<file path="config.mk">
export PLATFORM = asap7
export DESIGN_NAME = div_unit
export DESIGN_NICKNAME = d
export VERILOG_FILES = /design/src/rtl/div_unit_pkg.sv /design/src/rtl/div_unit_step.sv /design/src/rtl/div_unit.sv
export SDC_FILE = /design/constraint.sdc
export NUM_CORES = 1
export LEC_CHECK = 0
export BUFFER_PORTS_ARGS = -buffer_cell BUFx2_ASAP7_75t_R
export CAP_MARGIN = 20
export CORE_ASPECT_RATIO = 1.5
export CORE_MARGIN = 1
export CORE_UTILIZATION = 64
export CORNER = BC
export CTS_BUF_LIST = BUFx16f_ASAP7_75t_R
export DETAILED_ROUTE_END_ITERATION = 8
export PLACE_DENSITY = 0.82
export RECOVER_POWER = 50
export SETUP_SLACK_MARGIN = 20.0
export SLEW_MARGIN = 20
export SYNTH_ARGS = -nofsm -noshare
export SYNTH_HDL_FRONTEND = slang
export SYNTH_SLANG_ARGS = --single-unit
</file>
<file path="constraint.sdc">
# times in ps, capacitances in fF
create_clock -name clk -period 1004 [get_ports clk]
set_input_delay 200.8 -clock clk [delete_from_list [all_inputs] [get_ports clk]]
set_output_delay 200.8 -clock clk [all_outputs]
set_load 1 [all_outputs]
</file>
<file path="src/rtl/div_unit_pkg.sv">
// Shared encodings for the iterative divider and the id/ex decode of DIV/DIVU.
package div_unit_pkg;

  typedef enum logic [1:0] {
    DIV_FREE   = 2'b00,
    DIV_BYZERO = 2'b01,
    DIV_ON     = 2'b10,
    DIV_END    = 2'b11
  } div_state_e;

  localparam logic DIV_RESULT_READY     = 1'b1;
  localparam logic DIV_RESULT_NOT_READY = 1'b0;
  localparam logic DIV_START            = 1'b1;
  localparam logic DIV_STOP             = 1'b0;

  localparam logic [7:0] DIV_ALU_OP  = 8'b0001_1010;
  localparam logic [7:0] DIVU_ALU_OP = 8'b0001_1011;

endpackage

</file>
<file path="src/rtl/div_unit_step.sv">
// One restoring-division iteration on unsigned magnitudes: shift {rem, dvd},
// trial-subtract the divisor, shift the quotient bit into the dividend LSB.
module div_step #(
  parameter int WIDTH = 32
) (
  input  logic [WIDTH-1:0] rem_i,
  input  logic [WIDTH-1:0] dvd_i,
  input  logic [WIDTH-1:0] dvs_i,
  output logic [WIDTH-1:0] rem_o,
  output logic [WIDTH-1:0] dvd_o
);

  logic [WIDTH:0] rem_ext;
  logic           q_bit;

  always_comb begin
    rem_ext = {rem_i, dvd_i[WIDTH-1]};
    q_bit   = (rem_ext >= {1'b0, dvs_i});
    // rem < dvs on entry, so the difference always fits in WIDTH bits.
    rem_o   = q_bit ? (rem_ext[WIDTH-1:0] - dvs_i) : rem_ext[WIDTH-1:0];
    dvd_o   = {dvd_i[WIDTH-2:0], q_bit};
  end

endmodule

</file>
<file path="src/rtl/div_unit.sv">
// Iterative signed/unsigned divider for the HI/LO path: {remainder, quotient}
// on result_o, start/ready handshake, busy stall, annul on flush.
module div_unit
  import div_unit_pkg::*;
#(
  parameter  int WIDTH = 32,
  localparam int CNT_W = $clog2(WIDTH + 1)
) (
  input  logic               clk,
  input  logic               rst,
  input  logic               start_i,
  input  logic               annul_i,
  input  logic               signed_i,
  input  logic [WIDTH-1:0]   opData1_i,
  input  logic [WIDTH-1:0]   opData2_i,
  output logic [2*WIDTH-1:0] result_o,
  output logic               ready_o,
  output logic               busy_o
);

  localparam logic [CNT_W-1:0] LAST_ITER = CNT_W'(WIDTH - 1);

  div_state_e         state_q, state_d;
  logic [CNT_W-1:0]   cnt_q, cnt_d;
  logic [WIDTH-1:0]   rem_q, rem_d;
  logic [WIDTH-1:0]   dvd_q, dvd_d;
  logic [WIDTH-1:0]   dvs_q, dvs_d;
  logic               qneg_q, qneg_d;
  logic               rneg_q, rneg_d;
  logic [2*WIDTH-1:0] result_q, result_d;
  logic               ready_q, ready_d;

  logic [WIDTH-1:0]   step_rem;
  logic [WIDTH-1:0]   step_dvd;

  div_step #(.WIDTH(WIDTH)) u_step (
    .rem_i (rem_q),
    .dvd_i (dvd_q),
    .dvs_i (dvs_q),
    .rem_o (step_rem),
    .dvd_o (step_dvd)
  );

  always_comb begin
    state_d  = state_q;
    cnt_d    = cnt_q;
    rem_d    = rem_q;
    dvd_d    = dvd_q;
    dvs_d    = dvs_q;
    qneg_d   = qneg_q;
    rneg_d   = rneg_q;
    result_d = result_q;
    ready_d  = ready_q;

    case (state_q)
      DIV_FREE: begin
        ready_d = DIV_RESULT_NOT_READY;
        if (start_i == DIV_START) begin
          rem_d = '0;
          cnt_d = '0;
          if (opData2_i == '0) begin
            state_d = DIV_BYZERO;
            dvd_d   = opData1_i;
          end else begin
            state_d = DIV_ON;
            dvd_d   = (signed_i && opData1_i[WIDTH-1]) ? -opData1_i : opData1_i;
            dvs_d   = (signed_i && opData2_i[WIDTH-1]) ? -opData2_i : opData2_i;
            qneg_d  = signed_i && (opData1_i[WIDTH-1] ^ opData2_i[WIDTH-1]);
            rneg_d  = signed_i && opData1_i[WIDTH-1];
          end
        end
      end

      DIV_BYZERO: begin
        if (annul_i) begin
          state_d = DIV_FREE;
        end else begin
          state_d  = DIV_END;
          result_d = {dvd_q, {WIDTH{1'b1}}};
          ready_d  = DIV_RESULT_READY;
        end
      end

      DIV_ON: begin
        // Annul wins even on the final iteration.
        if (annul_i) begin
          state_d = DIV_FREE;
        end else begin
          rem_d = step_rem;
          dvd_d = step_dvd;
          cnt_d = cnt_q + CNT_W'(1);
          if (cnt_q == LAST_ITER) begin
            state_d  = DIV_END;
            cnt_d    = '0;
            ready_d  = DIV_RESULT_READY;
            result_d = {rneg_q ? -step_rem : step_rem,
                        qneg_q ? -step_dvd : step_dvd};
          end
        end
      end

      DIV_END: begin
        if (start_i == DIV_STOP) begin
          state_d = DIV_FREE;
          ready_d = DIV_RESULT_NOT_READY;
        end
      end

      default: begin
        state_d = DIV_FREE;
        ready_d = DIV_RESULT_NOT_READY;
      end
    endcase
  end

  always_ff @(posedge clk or negedge rst) begin
    if (!rst) begin
      state_q  <= DIV_FREE;
      cnt_q    <= '0;
      rem_q    <= '0;
      dvd_q    <= '0;
      dvs_q    <= '0;
      qneg_q   <= 1'b0;
      rneg_q   <= 1'b0;
      result_q <= '0;
      ready_q  <= DIV_RESULT_NOT_READY;
    end else begin
      state_q  <= state_d;
      cnt_q    <= cnt_d;
      rem_q    <= rem_d;
      dvd_q    <= dvd_d;
      dvs_q    <= dvs_d;
      qneg_q   <= qneg_d;
      rneg_q   <= rneg_d;
      result_q <= result_d;
      ready_q  <= ready_d;
    end
  end

  // The FREE-state stall is combinational on start_i, gated so reset clears it at once.
  assign busy_o   = rst && ((state_q == DIV_BYZERO) || (state_q == DIV_ON) ||
                            ((state_q == DIV_FREE) && start_i));
  assign ready_o  = ready_q;
  assign result_o = result_q;

endmodule

</file>
<file path="asap7_excerpts/config.mk">
# From asap7/config.mk (excerpt)
# The design's config.mk overrides what is set with ?=.
export DONT_USE_CELLS          = *x1p*_ASAP7* *xp*_ASAP7*
export DONT_USE_CELLS          += SDF* ICG*
export MIN_ROUTING_LAYER       ?= M2
export MIN_CLK_ROUTING_LAYER   ?= M4
export MAX_ROUTING_LAYER       ?= M7
</file>
<file path="asap7_excerpts/tech.lef">
# From asap7/lef/asap7_tech_1x_201209.lef (excerpt)
LAYER M1
  TYPE ROUTING ;
  DIRECTION VERTICAL ;
  PITCH 0.036 ;
  WIDTH 0.018 ;
END M1
LAYER M2
  TYPE ROUTING ;
  DIRECTION HORIZONTAL ;
  WIDTH 0.018 ;
  PITCH 0.045 0.036 ;
END M2
LAYER M3
  TYPE ROUTING ;
  DIRECTION VERTICAL ;
  PITCH 0.036 ;
  WIDTH 0.018 ;
END M3
LAYER M4
  TYPE ROUTING ;
  DIRECTION HORIZONTAL ;
  PITCH 0.048 ;
  WIDTH 0.024 ;
END M4
LAYER M5
  TYPE ROUTING ;
  DIRECTION VERTICAL ;
  PITCH 0.048 ;
  WIDTH 0.024 ;
END M5
LAYER M6
  TYPE ROUTING ;
  DIRECTION HORIZONTAL ;
  PITCH 0.064 ;
  WIDTH 0.032 ;
END M6
LAYER M7
  TYPE ROUTING ;
  DIRECTION VERTICAL ;
  PITCH 0.064 ;
  WIDTH 0.032 ;
  TYPE ROUTING ;
  DIRECTION VERTICAL ;
END M7
# From asap7/lef/asap7sc7p5t_28_R_1x_220121a.lef (excerpt)
SITE asap7sc7p5t
  CLASS CORE ;
  SIZE 0.054 BY 0.270 ;
END asap7sc7p5t
</file>
<file path="asap7_excerpts/setRC.tcl">
# From asap7/setRC.tcl (excerpt)
# Resistance in kohm and capacitance in fF, per um of wire. Final timing uses extracted values instead.
set_layer_rc -layer M2 -resistance 4.62311E-02 -capacitance 1.84542E-01
set_layer_rc -layer M3 -resistance 3.63251E-02 -capacitance 1.53955E-01
set_layer_rc -layer M4 -resistance 2.03083E-02 -capacitance 1.89434E-01
set_layer_rc -layer M5 -resistance 1.93005E-02 -capacitance 1.71593E-01
set_layer_rc -layer M6 -resistance 1.18619E-02 -capacitance 1.76146E-01
set_layer_rc -layer M7 -resistance 1.25311E-02 -capacitance 1.47030E-01
set_wire_rc -signal -resistance 3.23151E-02 -capacitance 1.73323E-01
set_wire_rc -clock -resistance 5.13971E-02 -capacitance 1.44549E-01
</file>
<file path="asap7_excerpts/cells.lib">
/* Parts of the Liberty data used for synthesis and timing (excerpt, values as in the source).
   Cells: for some kinds of gate, the type with the most instances after synthesis (run 1). Some
   cells of the worst setup path after layout (run 1) are included. Some of that path's arcs have
   their delay table, in full. Further tables are examples, with their first few index points only.
   Units and nominal conditions, the same in each file, are given once. Everything else is left out.
   */
/* asap7/lib/NLDM/asap7sc7p5t_AO_RVT_FF_nldm_211120.lib.gz */
library (asap7sc7p5t_AO_RVT_FF_nldm_211120) {
  delay_model : table_lookup;
  capacitive_load_unit (1,ff);
  leakage_power_unit : "1pW";
  time_unit : "1ps";
  voltage_unit : "1V";
  nom_temperature : 0;
  nom_voltage : 0.77;
  operating_conditions (PVT_0P77V_0C) {
    process : 1;
    temperature : 0;
    voltage : 0.77;
  }
  power_lut_template (power_template_7x7_x1) {
    variable_1 : input_transition_time;
    variable_2 : total_output_net_capacitance;
  }
  cell (AO21x1_ASAP7_75t_R) {
    area : 0.08748;
    leakage_power () {
      value : 82.0151;
    }
    pin (Y) {
      direction : output;
      function : "(A1 * A2) + (B)";
      internal_power () {
        related_pin : "B";
        when : "(!A1 * !A2)";
        rise_power (power_template_7x7_x1) {
          index_1 ("5, 10");
          index_2 ("0.72, 1.44, 2.88");
          values ( \
            "0.124563, 0.130423, 0.135505", \
            "0.118582, 0.123404, 0.128664" \
          );
        }
      }
    }
    pin (A1) {
      direction : input;
      capacitance : 0.620008;
    }
    pin (A2) {
      direction : input;
      capacitance : 0.634173;
    }
    pin (B) {
      direction : input;
      capacitance : 0.634463;
    }
  }
}
/* asap7/lib/NLDM/asap7sc7p5t_INVBUF_RVT_FF_nldm_220122.lib.gz */
library (asap7sc7p5t_INVBUF_RVT_FF_nldm_211120) {
  cell (INVx1_ASAP7_75t_R) {
    area : 0.04374;
    leakage_power () {
      value : 32.6162;
    }
    pin (Y) {
      direction : output;
      function : "!A";
    }
    pin (A) {
      direction : input;
      capacitance : 0.683716;
    }
  }
}
/* asap7/lib/NLDM/asap7sc7p5t_SIMPLE_RVT_FF_nldm_211120.lib.gz */
library (asap7sc7p5t_SIMPLE_RVT_FF_nldm_250407) {
  lu_table_template (delay_template_7x7) {
    variable_1 : input_net_transition;
    variable_2 : total_output_net_capacitance;
  }
  cell (AND3x1_ASAP7_75t_R) {
    area : 0.08748;
    cell_leakage_power : 64.4823;
    leakage_power () {
      value : 64.4823;
    }
    pin (Y) {
      direction : output;
      function : "(A * B * C)";
      timing () {
        related_pin : "C";
        timing_sense : positive_unate;
        timing_type : combinational;
        cell_fall (delay_template_7x7) {
          index_1 ("5, 10, 20, 40, 80, 160, 320");
          index_2 ("0.72, 1.44, 2.88, 5.76, 11.52, 23.04, 46.08");
          values ( \
            "11.4215, 13.3751, 16.9057, 23.6723, 37.0274, 63.6743, 116.904", \
            "13.1027, 15.0537, 18.5917, 25.3606, 38.7264, 65.3638, 118.613", \
            "15.9746, 17.9579, 21.5274, 28.2997, 41.6746, 68.3109, 121.508", \
            "20.0091, 22.0642, 25.6933, 32.5355, 45.9396, 72.5796, 125.792", \
            "25.5281, 27.711, 31.4229, 38.2771, 51.6962, 78.3985, 131.616", \
            "33.1798, 35.5966, 39.5165, 46.4319, 59.8208, 86.5019, 139.816", \
            "44.1841, 46.9954, 51.2825, 58.402, 71.8316, 98.5371, 151.861" \
          );
        }
      }
    }
    pin (A) {
      direction : input;
      capacitance : 0.653322;
    }
    pin (B) {
      direction : input;
      capacitance : 0.612447;
    }
    pin (C) {
      direction : input;
      capacitance : 0.645417;
    }
  }
  cell (OR4x1_ASAP7_75t_R) {
    area : 0.10206;
    pin (Y) {
      direction : output;
      function : "(A) + (B) + (C) + (D)";
      timing () {
        related_pin : "C";
        timing_sense : positive_unate;
        timing_type : combinational;
        cell_fall (delay_template_7x7) {
          index_1 ("5, 10, 20, 40, 80, 160, 320");
          index_2 ("0.72, 1.44, 2.88, 5.76, 11.52, 23.04, 46.08");
          values ( \
            "25.011, 27.8934, 32.5978, 40.5182, 54.6336, 81.568, 134.871", \
            "25.9044, 28.7735, 33.4832, 41.4054, 55.5268, 82.4623, 135.765", \
            "27.6714, 30.5369, 35.2469, 43.1719, 57.2928, 84.2386, 137.544", \
            "30.6466, 33.6204, 38.3894, 46.3987, 60.5524, 87.5018, 140.802", \
            "35.292, 38.3431, 43.2666, 51.441, 65.8672, 92.9728, 146.29", \
            "43.4682, 46.7068, 51.8352, 60.2463, 74.8031, 102.075, 155.58", \
            "58.0273, 61.5575, 67.1063, 75.9418, 90.8791, 118.162, 171.656" \
          );
        }
      }
    }
    pin (A) {
      direction : input;
      capacitance : 0.65693;
    }
    pin (B) {
      direction : input;
      capacitance : 0.613645;
    }
    pin (C) {
      direction : input;
      capacitance : 0.612334;
    }
    pin (D) {
      direction : input;
      capacitance : 0.630443;
    }
  }
}
/* asap7/lib/NLDM/asap7sc7p5t_SEQ_RVT_FF_nldm_220123.lib */
library (asap7sc7p5t_SEQ_RVT_FF_nldm_220123) {
  power_lut_template (passive_power_template_7x1) {
    variable_1 : input_transition_time;
  }
  cell (DFFASRHQNx1_ASAP7_75t_R) {
    area : 0.37908;
    leakage_power () {
      value : 190.671;
    }
    pin (QN) {
      direction : output;
      function : "IQN";
    }
    pin (CLK) {
      direction : input;
      capacitance : 0.503152;
      internal_power () {
        when : "(!D * !RESETN * !SETN * !QN)";
        rise_power (passive_power_template_7x1) {
          index_1 ("5, 10");
          values ( \
            "0.3345, 0.32966" \
          );
        }
      }
    }
    pin (D) {
      direction : input;
      capacitance : 0.623429;
    }
    pin (RESETN) {
      direction : input;
      capacitance : 0.802909;
    }
    pin (SETN) {
      direction : input;
      capacitance : 1.16446;
    }
    ff (IQN,IQNN) {
      clear : "!SETN";
      clocked_on : "CLK";
      next_state : "!D";
      preset : "!RESETN";
    }
  }
}
</file>
# Use of the excerpt's cells after synthesis (run 1)
# synth_cell_usage
lib_cell	count	area_um2
INVx1	177	7.742
DFFASRHQNx1	171	64.823
AO21x1	147	12.860
AND3x1	124	10.848
OR4x1	14	1.429
other types (34)	1003	116.494
all cells	1636	214.195

# Slew, load and delay along the final worst setup path (run 1)
# With extracted wires. A load is pins plus wire; the timer also models wire resistance, so a delay can differ from the table's value at that load.
# layout_path_start
path_type	in2reg
input_arrival_ps	200.8
# layout_path_arcs
lib_cell	pins	edges	wire_delay_in_ps	in_slew_ps	load_cap_fF	cell_delay_ps	out_arrival_ps
BUFx2	A->Y	fall->fall	0.0	0.1	3.29	14.4	215.2
OR5x1	D->Y	fall->fall	0.3	11.9	3.60	42.5	257.9
OR4x1	D->Y	fall->fall	0.5	27.2	3.19	37.0	295.4
OR5x1	E->Y	fall->fall	0.3	23.0	3.56	44.2	339.9
OR4x1	C->Y	fall->fall	0.6	27.0	3.99	38.8	379.3
OR4x1	D->Y	fall->fall	1.1	28.1	2.24	34.2	414.6
OR3x1	C->Y	fall->fall	0.2	18.3	2.74	28.3	443.1
OR4x1	D->Y	fall->fall	0.1	18.9	1.71	31.3	474.6
OR2x2	B->Y	fall->fall	0.1	15.3	28.65	47.4	522.1
AND3x1	C->Y	fall->fall	3.2	84.4	25.13	75.5	600.9
AND2x2	A->Y	fall->fall	15.8	147.1	1.73	42.1	658.7
XNOR2x1	B->Y	fall->fall	0.1	12.0	0.84	15.3	674.1
AO221x1	B1->Y	fall->fall	0.1	9.4	0.89	20.6	694.8
INVx1	A->Y	fall->rise	0.1	11.3	0.70	6.8	701.7
# layout_capture
t_arrival_ps	701.7
required_ps	1035.2
slack_ps	333.5

==> results.ini, run 1 <==
[global_route]
overflow=0
grtUsageTotal=0.1390
grt_pass1_wl_um=7413
first_global_vias=14653
grt_max_degree=112

[power]
p_per_area_nw_per_um2=9691
leakage_nw=141.5
peakVddDrop_uv=3720

[run_status]
failed_checks=capacitance limit, slew limit
status=finished with violations

[setup_path]
crit_path_end_kind=flop
startpoint_type=input port
critical_path_required_ps=1035
worst_ep_arrival_time_ps=702
crit_type=input port to flop
ff2ff_setup_slack_ps=378
crit_fanout=35

[yosys]
synth_area_leaders=DFFASRHQNx1, XNOR2x2, AO21x1, AND3x1, AND2x2
synthTopCellsByCount=INVx1, DFFASRHQNx1, AO21x1, AND3x1
yosysSeqAreaShare=0.3026
ys_ff_latch=171
yosysWarnings=1
synth_cell_type_count=39
syn_area_per_cell_um2=0.1309
synth_top_area_frac=0.3026
synth_top_area_cell=DFFASRHQNx1
yosysMostFrequentCell=INVx1
netlist_area_um2=214.2
synthCells=1636
async_flop_share=1.000
synth_ff_type=DFFASRHQNx1

[clock_tree]
cts_hold_buf=0
worstSkewPairLatency_ps=50
clock_path_buffers=2
root_buffer=BUFx16f
cts_tree=built
post_cts_resized=0
clock_sinks=171
cts-htree-levels=4
postCtsSetupRepairBufs=0
cts_made_buffers=17
clkSlewWorstSetupHoldPaths_ps=10

[place]
place_congestion=0.6038
dp_hpwl_um=3634
io_buffer_count=134

[floorplan]
coreArea_um2=330.0
rows=82
die_h_um=24.41
start_util=0.6491
ios=135
die_w_um=16.94
die_area_um2=413.4

[timing]
slew-limit-headroom=-0.2333
final.setup_skew_ps=5.895
period_needed_ps=670.5
holdWs_ps=38.41
maxSlewViolCount=112
finalHoldViolCount=0
setup_viol=0
period_share=0.6679
tightestPinTransition_ps=394.7
rsz0062_at_grt=no
setup_tns_ps=0
timing.fmax_mhz=1491

[route]
drc=0
drt_iter0_drc=450
wl_per_cell_um=2.314
postRouteWirelength_um=4727
dr.pass1.iters=4
final_antenna_net_count=0
viasPerCell=7.920
via_count=16181

[cells_and_area]
final_core_util=0.7173
synthToLayoutAreaGrowth_pct=10.51
antenna_cells=0
drive_gt1_frac=0.3326
nets=1936

[run]
cap_violations=1

[hold_path]
holdCritPathClass=flop to flop

worst paths after layout:
kind                                   start            to  cells past startpoint
worst max register to register     dvs_q[30]  result_o[62]                     13
worst min register to register  result_o[14]  result_o[14]                      1
worst max-delay path            opData2_i[3]      dvd_q[7]                     14
worst min-delay path            result_o[14]  result_o[14]                      1
min in group asynchronous                rst     rem_q[10]                      2
max in group asynchronous                rst     dvd_q[21]                      2
routing by layer:
layer	track usage	routed length (um)
M2	0.2893	1473
M3	0.3200	2610
M4	0.02587	496
M5	0.03651	146
M6	0	1
M7	0	0
cell type report:
cell class / instances / area [um^2]
clock buffer: 17 / 5.453
clock inverter: 15 / 1.458
fill: 1744 / 93.27
inverter: 177 / 7.742
multi-input combinational: 1183 / 134.0
sequential: 171 / 64.82
tap: 164 / 4.782
tie: 171 / 7.480
timing repair buffer: 145 / 10.95
where the power goes:
group | internal, mW | switching [mW]
registers | 0.391 | 0.156
logic | 0.732 | 0.733
clock network | 0.163 | 0.118
cells in the final DEF (no fill, tap or decap), types with 28 or more instances in the layout:
cell,count
AND2x2,114
AND3x1,124
AND4x1,31
AO21x1,146
AO221x1,47
AOI21x1,29
BUFx2,137
DFFASRHQNx1,171
INVx1,178
NAND2x1,74
NOR2x1,29
OA211x2,43
OA21x2,96
OAI22x1,28
OR3x1,56
TIEHIx1,171
XNOR2x1,28
XNOR2x2,114
worst max-delay path: stages:
cell and delay (ps):
BUFx2 14, OR5x1 42, OR4x1 37, OR5x1 44, OR4x1 39, OR4x1 34, OR3x1 28, OR4x1 31
OR2x2 47, AND3x1 76, AND2x2 42, XNOR2x1 15, AO221x1 21, INVx1 7
state kept, by name, indices dropped and copies added (netlist names), 2 cells and up:
signal    count
dvd_q        32
state_q       2
result_o     64
dvs_q        32
rem_q        32
cnt_q         6
cell families after synthesis:
| logic type | after synthesis | synth area share |
|---|---|---|
| AOI/OAI and AO/OA | 498 | 0.2723 |
| other | 1 | 0.0002042 |
| adders and majority gates | 10 | 0.006467 |
| DFF | 171 | 0.3026 |
| and+or+nand+nor | 507 | 0.2188 |
| buffers and inverters | 281 | 0.07181 |
| xor gates and xnor gates | 168 | 0.1277 |
through the flow:
| step | setup slack, ps | power, mW | cells | instance area (um^2) |
|---|---|---|---|---|
| floorplan | 415.4 | 1.842 | 1806 | 221.6 |
| global placement | 298.7 | 1.979 | 2009 | 229.5 |
| detailed placement | 292.6 | 1.999 | 2011 | 229.9 |
| global route | 319.6 | 2.361 | 2043 | 236.7 |
| finish | 333.5 | 2.294 | 2043 | 236.7 |
| CTS | 341.1 | 2.280 | 2043 | 236.8 |
Note: power is estimated with default switching activity, not from simulation.
==> run 2: changes to the inputs <==
Settings changed: ABC_AREA set to 1, CORE_UTILIZATION 64 to 56, PLACE_DENSITY 0.82 to 0.76.
Clock period 1004 ps to 555 ps, I/O delays scaled along.
==> run 2 against run 1 <==
Final cell count rose by 14%. Critical path depth grew 1. Cell area is 6.3% higher. Sequential cell count stayed put. Register-to-register slack worse by 280 ps. Synthesized cell count up 15%. Global-route usage fell by 0.30 points. Non-clock buffer count increased by 5. Area after synthesis is 5.0% higher. The flow still finishes with violations (capacitance limit, slew limit). Clock skew increased by 1.6 ps. Die area up 18%. Critical path type unchanged. First-iteration DRC count shrank 36%.
==> results.ini, run 2 <==
[cells_and_area]
largest_reg_flops=64  ; unchanged
antenna_cells=0  ; unchanged
nets=2205  ; +14%
final_common_cell=INVx1
fillCellCount=2179  ; +25%
most-common-layout-cells=INVx1, NOR2x1, NAND2x1
drive_gt1_frac=0.2309  ; -0.1017
fin_cells=2328  ; +14%
synthToLayoutAreaGrowth_pct=11.90

[hold_path]
holdPathStages=1  ; unchanged
hold_end=result_o[42]
holdCritPathClass=flop to flop
hold_start=result_o[42]

[setup_path]
crit_type=input port to flop
startpoint_type=input port
r2r-start=rem_q[6]
crit_family=simple AND/OR/NAND/NOR gates
crit_chain=BUFx2, OR4x1, OR4x1, NOR2x1, AND3x1, NAND3x1, NOR2x1, AND3x1, NAND2x2, NAND2x1, BUFx3, AO21x1, XOR2x2, NOR2x1, OAI22x1
cp_num_buf_inv=2  ; unchanged
crit_path_end_kind=flop
worst_ep_arrival_time_ps=503  ; -198 ps
slowest_stage=AND3x1
crit_fanout=23  ; -34%
reg2reg_to=result_o[63]
max_stage_delay_ps=45  ; -31 ps
ff2ff_setup_slack_ps=95  ; -284 ps
critical_path_required_ps=588  ; -448 ps
r2r_cells=20  ; +7
cp_common_cell=NOR2x1

[clock_tree]
cts_tree=built
clkSlewWorstSetupHoldPaths_ps=13  ; +3 ps
root_buffer=BUFx16f
cts_hold_buf=0  ; unchanged
clock_path_buffers=2  ; unchanged
cts-htree-levels=4  ; unchanged
post_cts_resized=0  ; unchanged
postCtsSetupRepairBufs=0  ; unchanged
worstSkewPairLatency_ps=51  ; about the same
clock_sinks=171  ; unchanged
cts_made_buffers=17  ; unchanged

[yosys]
syn_area_per_cell_um2=0.1198  ; -8.5%
synth_cell_type_count=41  ; +5.1%
yosysWarnings=1  ; unchanged
yosysSeqAreaShare=0.2882  ; -0.01440
synthTopCellsByCount=INVx1, NOR2x1, NAND2x1, AO21x1, DFFASRHQNx1
yosysMostFrequentCell=INVx1
synth_top_area_frac=0.2882  ; -0.01440
netlist_area_um2=224.9  ; +5.0%
synth_ff_type=DFFASRHQNx1
synth_area_leaders=DFFASRHQNx1, NOR2x1, NAND2x1, OAI21x1, AO21x1
async_flop_share=1.000  ; unchanged
synth_top_area_cell=DFFASRHQNx1
ys_ff_latch=171  ; unchanged
synthCells=1877  ; +15%

[floorplan]
ios=135  ; unchanged
die_area_um2=487.4  ; +18%
rows=90  ; +9.8%
die_h_um=26.54  ; +8.8%
start_util=0.5675  ; -0.08161
coreArea_um2=396.3  ; +20%
die_w_um=18.36  ; +8.4%

[global_route]
overflow=0  ; unchanged
m2_usage=0.2653  ; -0.02401
first_global_vias=16069  ; +9.7%
grt_use_m4=0.02886  ; +0.002992
grt_max_degree=103  ; -8.0%
top_usage_layer=M3
use_m3=0.3301  ; +0.01015
grt_pass1_wl_um=8430  ; +14%
grtUsageTotal=0.1361  ; -0.002956

[timing]
period_share=0.8486
setup_tns_ps=0  ; unchanged
period_needed_ps=470.9
tightestPinTransition_ps=362.4  ; -32.30 ps
maxSlewViolCount=103  ; -8.0%
rsz0062_at_grt=no
final.setup_skew_ps=7.450  ; +1.555 ps
timing.fmax_mhz=2123
setup_viol=0  ; unchanged
holdWs_ps=38.54  ; +0.1320 ps
finalHoldViolCount=0  ; unchanged
slew-limit-headroom=-0.1324  ; +0.1009

[route]
drc=0  ; unchanged
final_antenna_net_count=0  ; unchanged
via_count=17244  ; +6.6%
postRouteWirelength_um=5541  ; +17%
drt_iter0_drc=287  ; -36%
viasPerCell=7.407  ; -6.5%
wl_per_cell_um=2.380  ; +2.9%
dr.pass1.iters=4  ; unchanged

[run_status]
status=finished with violations
failed_checks=capacitance limit, slew limit

[run]
cap_violations=1  ; unchanged

[place]
place_congestion=0.6063  ; +0.41%
dpl.cell_count=2296  ; +14%
dp_hpwl_um=4311  ; +19%
io_buffer_count=134  ; unchanged

-- run 2: cell count changes after synthesis, sizes merged, moves of 62 or more --
| cell | change |
|---|---|
| NOR2 | +180 |
| NAND2 | +135 |
| OAI21 | +127 |
| INV | +125 |
| XNOR2 | -105 |
| XOR2 | +72 |
| AOI21 | +62 |
-- run 2: final cells by class --
type | count | area [um^2] | share of cell area
tie | 171 | 7.480 | 0.02972
tap | 180 | 5.249 | 0.02086
sequential | 171 | 64.82 | 0.2576
clock buffer | 17 | 5.453 | 0.02167
timing repair buffer | 150 | 11.43 | 0.04542
multi-input combinational | 1322 | 140.3 | 0.5574
clock inverter | 15 | 3.616 | 0.01437
inverter | 302 | 13.33 | 0.05295
-- run 2: worst max-delay path by stage --
stage / from / depth (start not counted) / slack, ps / to
after floorplan: opData2_i[3] / 14 / 118 / dvd_q[18]
after global placement: opData2_i[0] / 15 / 54 / dvd_q[4]
after detailed placement: opData2_i[0] / 15 / 47 / dvd_q[4]
after CTS: opData2_i[0] / 15 / 97 / dvd_q[15]
after global routing: opData2_i[0] / 15 / 80 / dvd_q[15]
final: opData2_i[0] / 15 / 84 / dvd_q[4]
-- run 2: per-layer routing --
layer  wire length (um)  vias up
M7                    7        -
M6                    0        2
M5                  130        2
M4                  537      118
M3                 3195     1117
M2                 1670     9613
M1                    -     6392
-- run 2: per-stage QoR --
step / util / area (um^2) / setup slack [ps]
2_1_floorplan: - / 232.3 / 117.7
3_3_place_gp: 0.6124 / 242.7 / 54.03
3_5_place_dp: 0.6124 / 242.7 / 47.05
4_1_cts: 0.6353 / 251.8 / 97.15
5_1_grt: 0.6351 / 251.7 / 80.00
6_report: 0.6351 / 251.7 / 84.05
-- run 2: kinds of logic (layout without fill, tap and decap cells) --
kind of cell	Yosys count	after routing	synth area share
and+or+nand+nor	640	640	0.2629
AOI/OAI and AO/OA	538	538	0.2582
buffers and inverters	383	484	0.08830
DFF	171	171	0.2882
xor gates and xnor gates	135	135	0.09653
adders and majority gates	9	9	0.005575
other	1	171	0.0001945
Power of run 2 is left out: the tool's default activity adds up to more than one toggle a clock period on the data nets, which glitch-free logic cannot reach.
==> run 3: changes to the inputs <==
Settings changed: ABC_AREA 1 to 0, CORE_UTILIZATION 56 to 62, PLACE_DENSITY 0.76 to 0.8.
Clock period 555 ps to 462 ps, I/O delays scaled along.
==> run 3 against run 2 <==
The flow still finishes with violations (capacitance limit, slew limit). Non-clock buffer count is 80 higher. First-iteration DRC count rose by 56%. Critical path type is now flop to flop. Cell area fell by 2.6%. Wire length decreased by 9.1%. Largest cell class unchanged.
==> results.ini, run 3 (synthesized netlist as in run 1, its figures left out) <==
[run_status]
status=finished with violations
failed_checks=capacitance limit, slew limit

[clock_tree]
clock_path_buffers=2  ; unchanged
cts_tree=built
cts_made_buffers=17  ; unchanged
cts-htree-levels=4  ; unchanged
clkSlewWorstSetupHoldPaths_ps=12  ; -2 ps
clock_sinks=171  ; unchanged
worstSkewPairLatency_ps=50  ; about the same
root_buffer=BUFx16f

[cells_and_area]
final_common_cell=INVx1
drive_gt1_frac=0.3628  ; +0.1319
final_core_util=0.7146  ; +0.07956
largest_reg_flops=64  ; unchanged
synthToLayoutAreaGrowth_pct=14.41
most-common-layout-cells=INVx1, DFFASRHQNx1, TIEHIx1
nets=2022  ; -8.3%
post-route-cell-area_um2=245.1  ; -2.6%
fillCellCount=1825  ; -16%
fin_cells=2133  ; -8.4%
antenna_cells=0  ; unchanged

[timing]
finalHoldViolCount=0  ; unchanged
period_share=0.9443
slew-limit-headroom=-0.2397  ; -0.1073
timing.fmax_mhz=2292
period_needed_ps=436.2
tightestPinTransition_ps=396.7  ; +34.34 ps
rsz0062_at_grt=no
setup_viol=0  ; unchanged
final.setup_skew_ps=6.049  ; -1.400 ps
maxSlewViolCount=121  ; +17%

[global_route]
first_global_vias=15081  ; -6.1%
grt_max_degree=121  ; +17%
grtUsageTotal=0.1410  ; +0.004949
grt_pass1_wl_um=7774  ; -7.8%
overflow=0  ; unchanged

[setup_path]
startpoint_type=flop
crit_type=flop to flop
cp_num_buf_inv=1  ; -1
crit_path_end_kind=flop
max_stage_delay_ps=49  ; +4 ps
worst_ep_arrival_time_ps=470  ; -33 ps
crit_chain=XNOR2x2, AND2x2, AND4x1, AND5x1, AOI221x1, NAND2x1, AO21x2, BUFx6f, AND3x1, XNOR2x2, AND4x1, AND5x1, OA21x2, OA31x2
crit_fanout=22  ; -4.3%
slowest_stage=DFFASRHQNx1
crit_family=simple AND/OR/NAND/NOR gates
critical_path_required_ps=496  ; -92 ps

[power]
p_per_area_nw_per_um2=21460
leakage_nw=151.4
peakVddDrop_uv=8500

[floorplan]
die_h_um=24.76  ; -6.7%
coreArea_um2=342.9  ; -13%
die_w_um=17.18  ; -6.5%
rows=84  ; -6.7%
die_area_um2=425.3  ; -13%
start_util=0.6246  ; +0.05710
ios=135  ; unchanged

[route]
dr.pass1.iters=4  ; unchanged
wl_per_cell_um=2.361  ; -0.82%
drc=0  ; unchanged
final_antenna_net_count=0  ; unchanged
postRouteWirelength_um=5035  ; -9.1%
via_count=16737  ; -2.9%
viasPerCell=7.847  ; +5.9%
drt_iter0_drc=447  ; +56%

[place]
place_congestion=0.6256  ; +3.2%
io_buffer_count=134  ; unchanged
dp_hpwl_um=3875  ; -10%
dpl-instance-area_um2=236.4  ; -2.6%
dpl.cell_count=2086  ; -9.1%

[run]
cap_violations=1  ; unchanged

[hold_path]
holdCritPathClass=input port to async pin

[run 3: cell types whose count changed in the layout (fill, tap and decap cells not counted), moves of 44 or more]
cell	delta
NAND2x1	-125
BUFx3	+79
OAI21x1	-127
INVx1	-118
OR3x1	+54
OA21x2	+61
XNOR2x2	+80
AO221x1	+44
XOR2x2	-71
NOR2x1	-169
AOI21x1	-62
AND3x1	+51
[run 3: area by class of cell]
type | instances | area [um^2] | area share
clock buffer | 17 | 5.453 | 0.02225
tap | 168 | 4.899 | 0.01999
clock inverter | 15 | 1.793 | 0.007318
multi-input combinational | 1184 | 134.3 | 0.5480
timing repair buffer | 230 | 18.57 | 0.07580
inverter | 177 | 7.742 | 0.03159
tie | 171 | 7.480 | 0.03052
sequential | 171 | 64.82 | 0.2645
[run 3: path summary, 6_finish.rpt]
check | startpoint | to | slack (ps) | cells past startpoint
worst max-delay path | rem_q[29] | result_o[62] | 26 | 14
worst min-delay path | rst | result_o[27] | 36 | 1
worst max register to register | rem_q[29] | result_o[62] | 26 | 14
worst min register to register | result_o[18] | result_o[18] | 38 | 1
max in group asynchronous | rst | rem_q[6] | 154 | 3
min in group clk | result_o[18] | result_o[18] | 38 | 1
[run 3: report_power, final]
group | internal [mW] | switching [mW] | leakage [nW]
clock | 0.357 | 0.269 | 6.59
combinational | 1.77 | 1.75 | 124
sequential | 0.849 | 0.268 | 20.3
[run 3: worst register-to-register path, stage by stage (launching register included)]
cell         delay, ps
DFFASRHQNx1         49
XNOR2x2             25
AND2x2              15
AND4x1              35
AND5x1              37
AOI221x1            24
NAND2x1             26
AO21x2              25
BUFx6f              21
AND3x1              41
XNOR2x2             26
AND4x1              22
AND5x1              34
OA21x2              19
OA31x2              20
[run 3: what timing repair did]
item,in CTS,in global routing
setup endpoints to repair,16,16
gates resized for setup,1,1
setup buffers,2,11
pin swaps,0,2
hold buffers,0,0
cloned,0,1
[run 3: metrics by stage]
stage / power (mW) / hold WS, ps / setup slack (ps) / TNS, ps
finish: 5.258 / 35.57 / 25.75 / 0
global route: 5.403 / 33.45 / 21.04 / 0
CTS: 5.166 / 31.06 / 20.66 / 0
detailed placement: 4.532 / 38.42 / -16.17 / -205.9
global placement: 4.491 / 38.21 / -13.38 / -106.8
floorplan: 4.005 / 37.21 / 2.964 / 0
[run 3: metal layers]
metal,vias to the layer above,GRT usage,routed length (um),share of wire
M6,0,0,0,0
M4,115,0.02612,581,0.12
M5,0,0.03560,157,0.031
M1,6175,-,-,-
M7,-,0,0,0
M2,9161,0.3007,1531,0.30
M3,1286,0.3186,2765,0.55
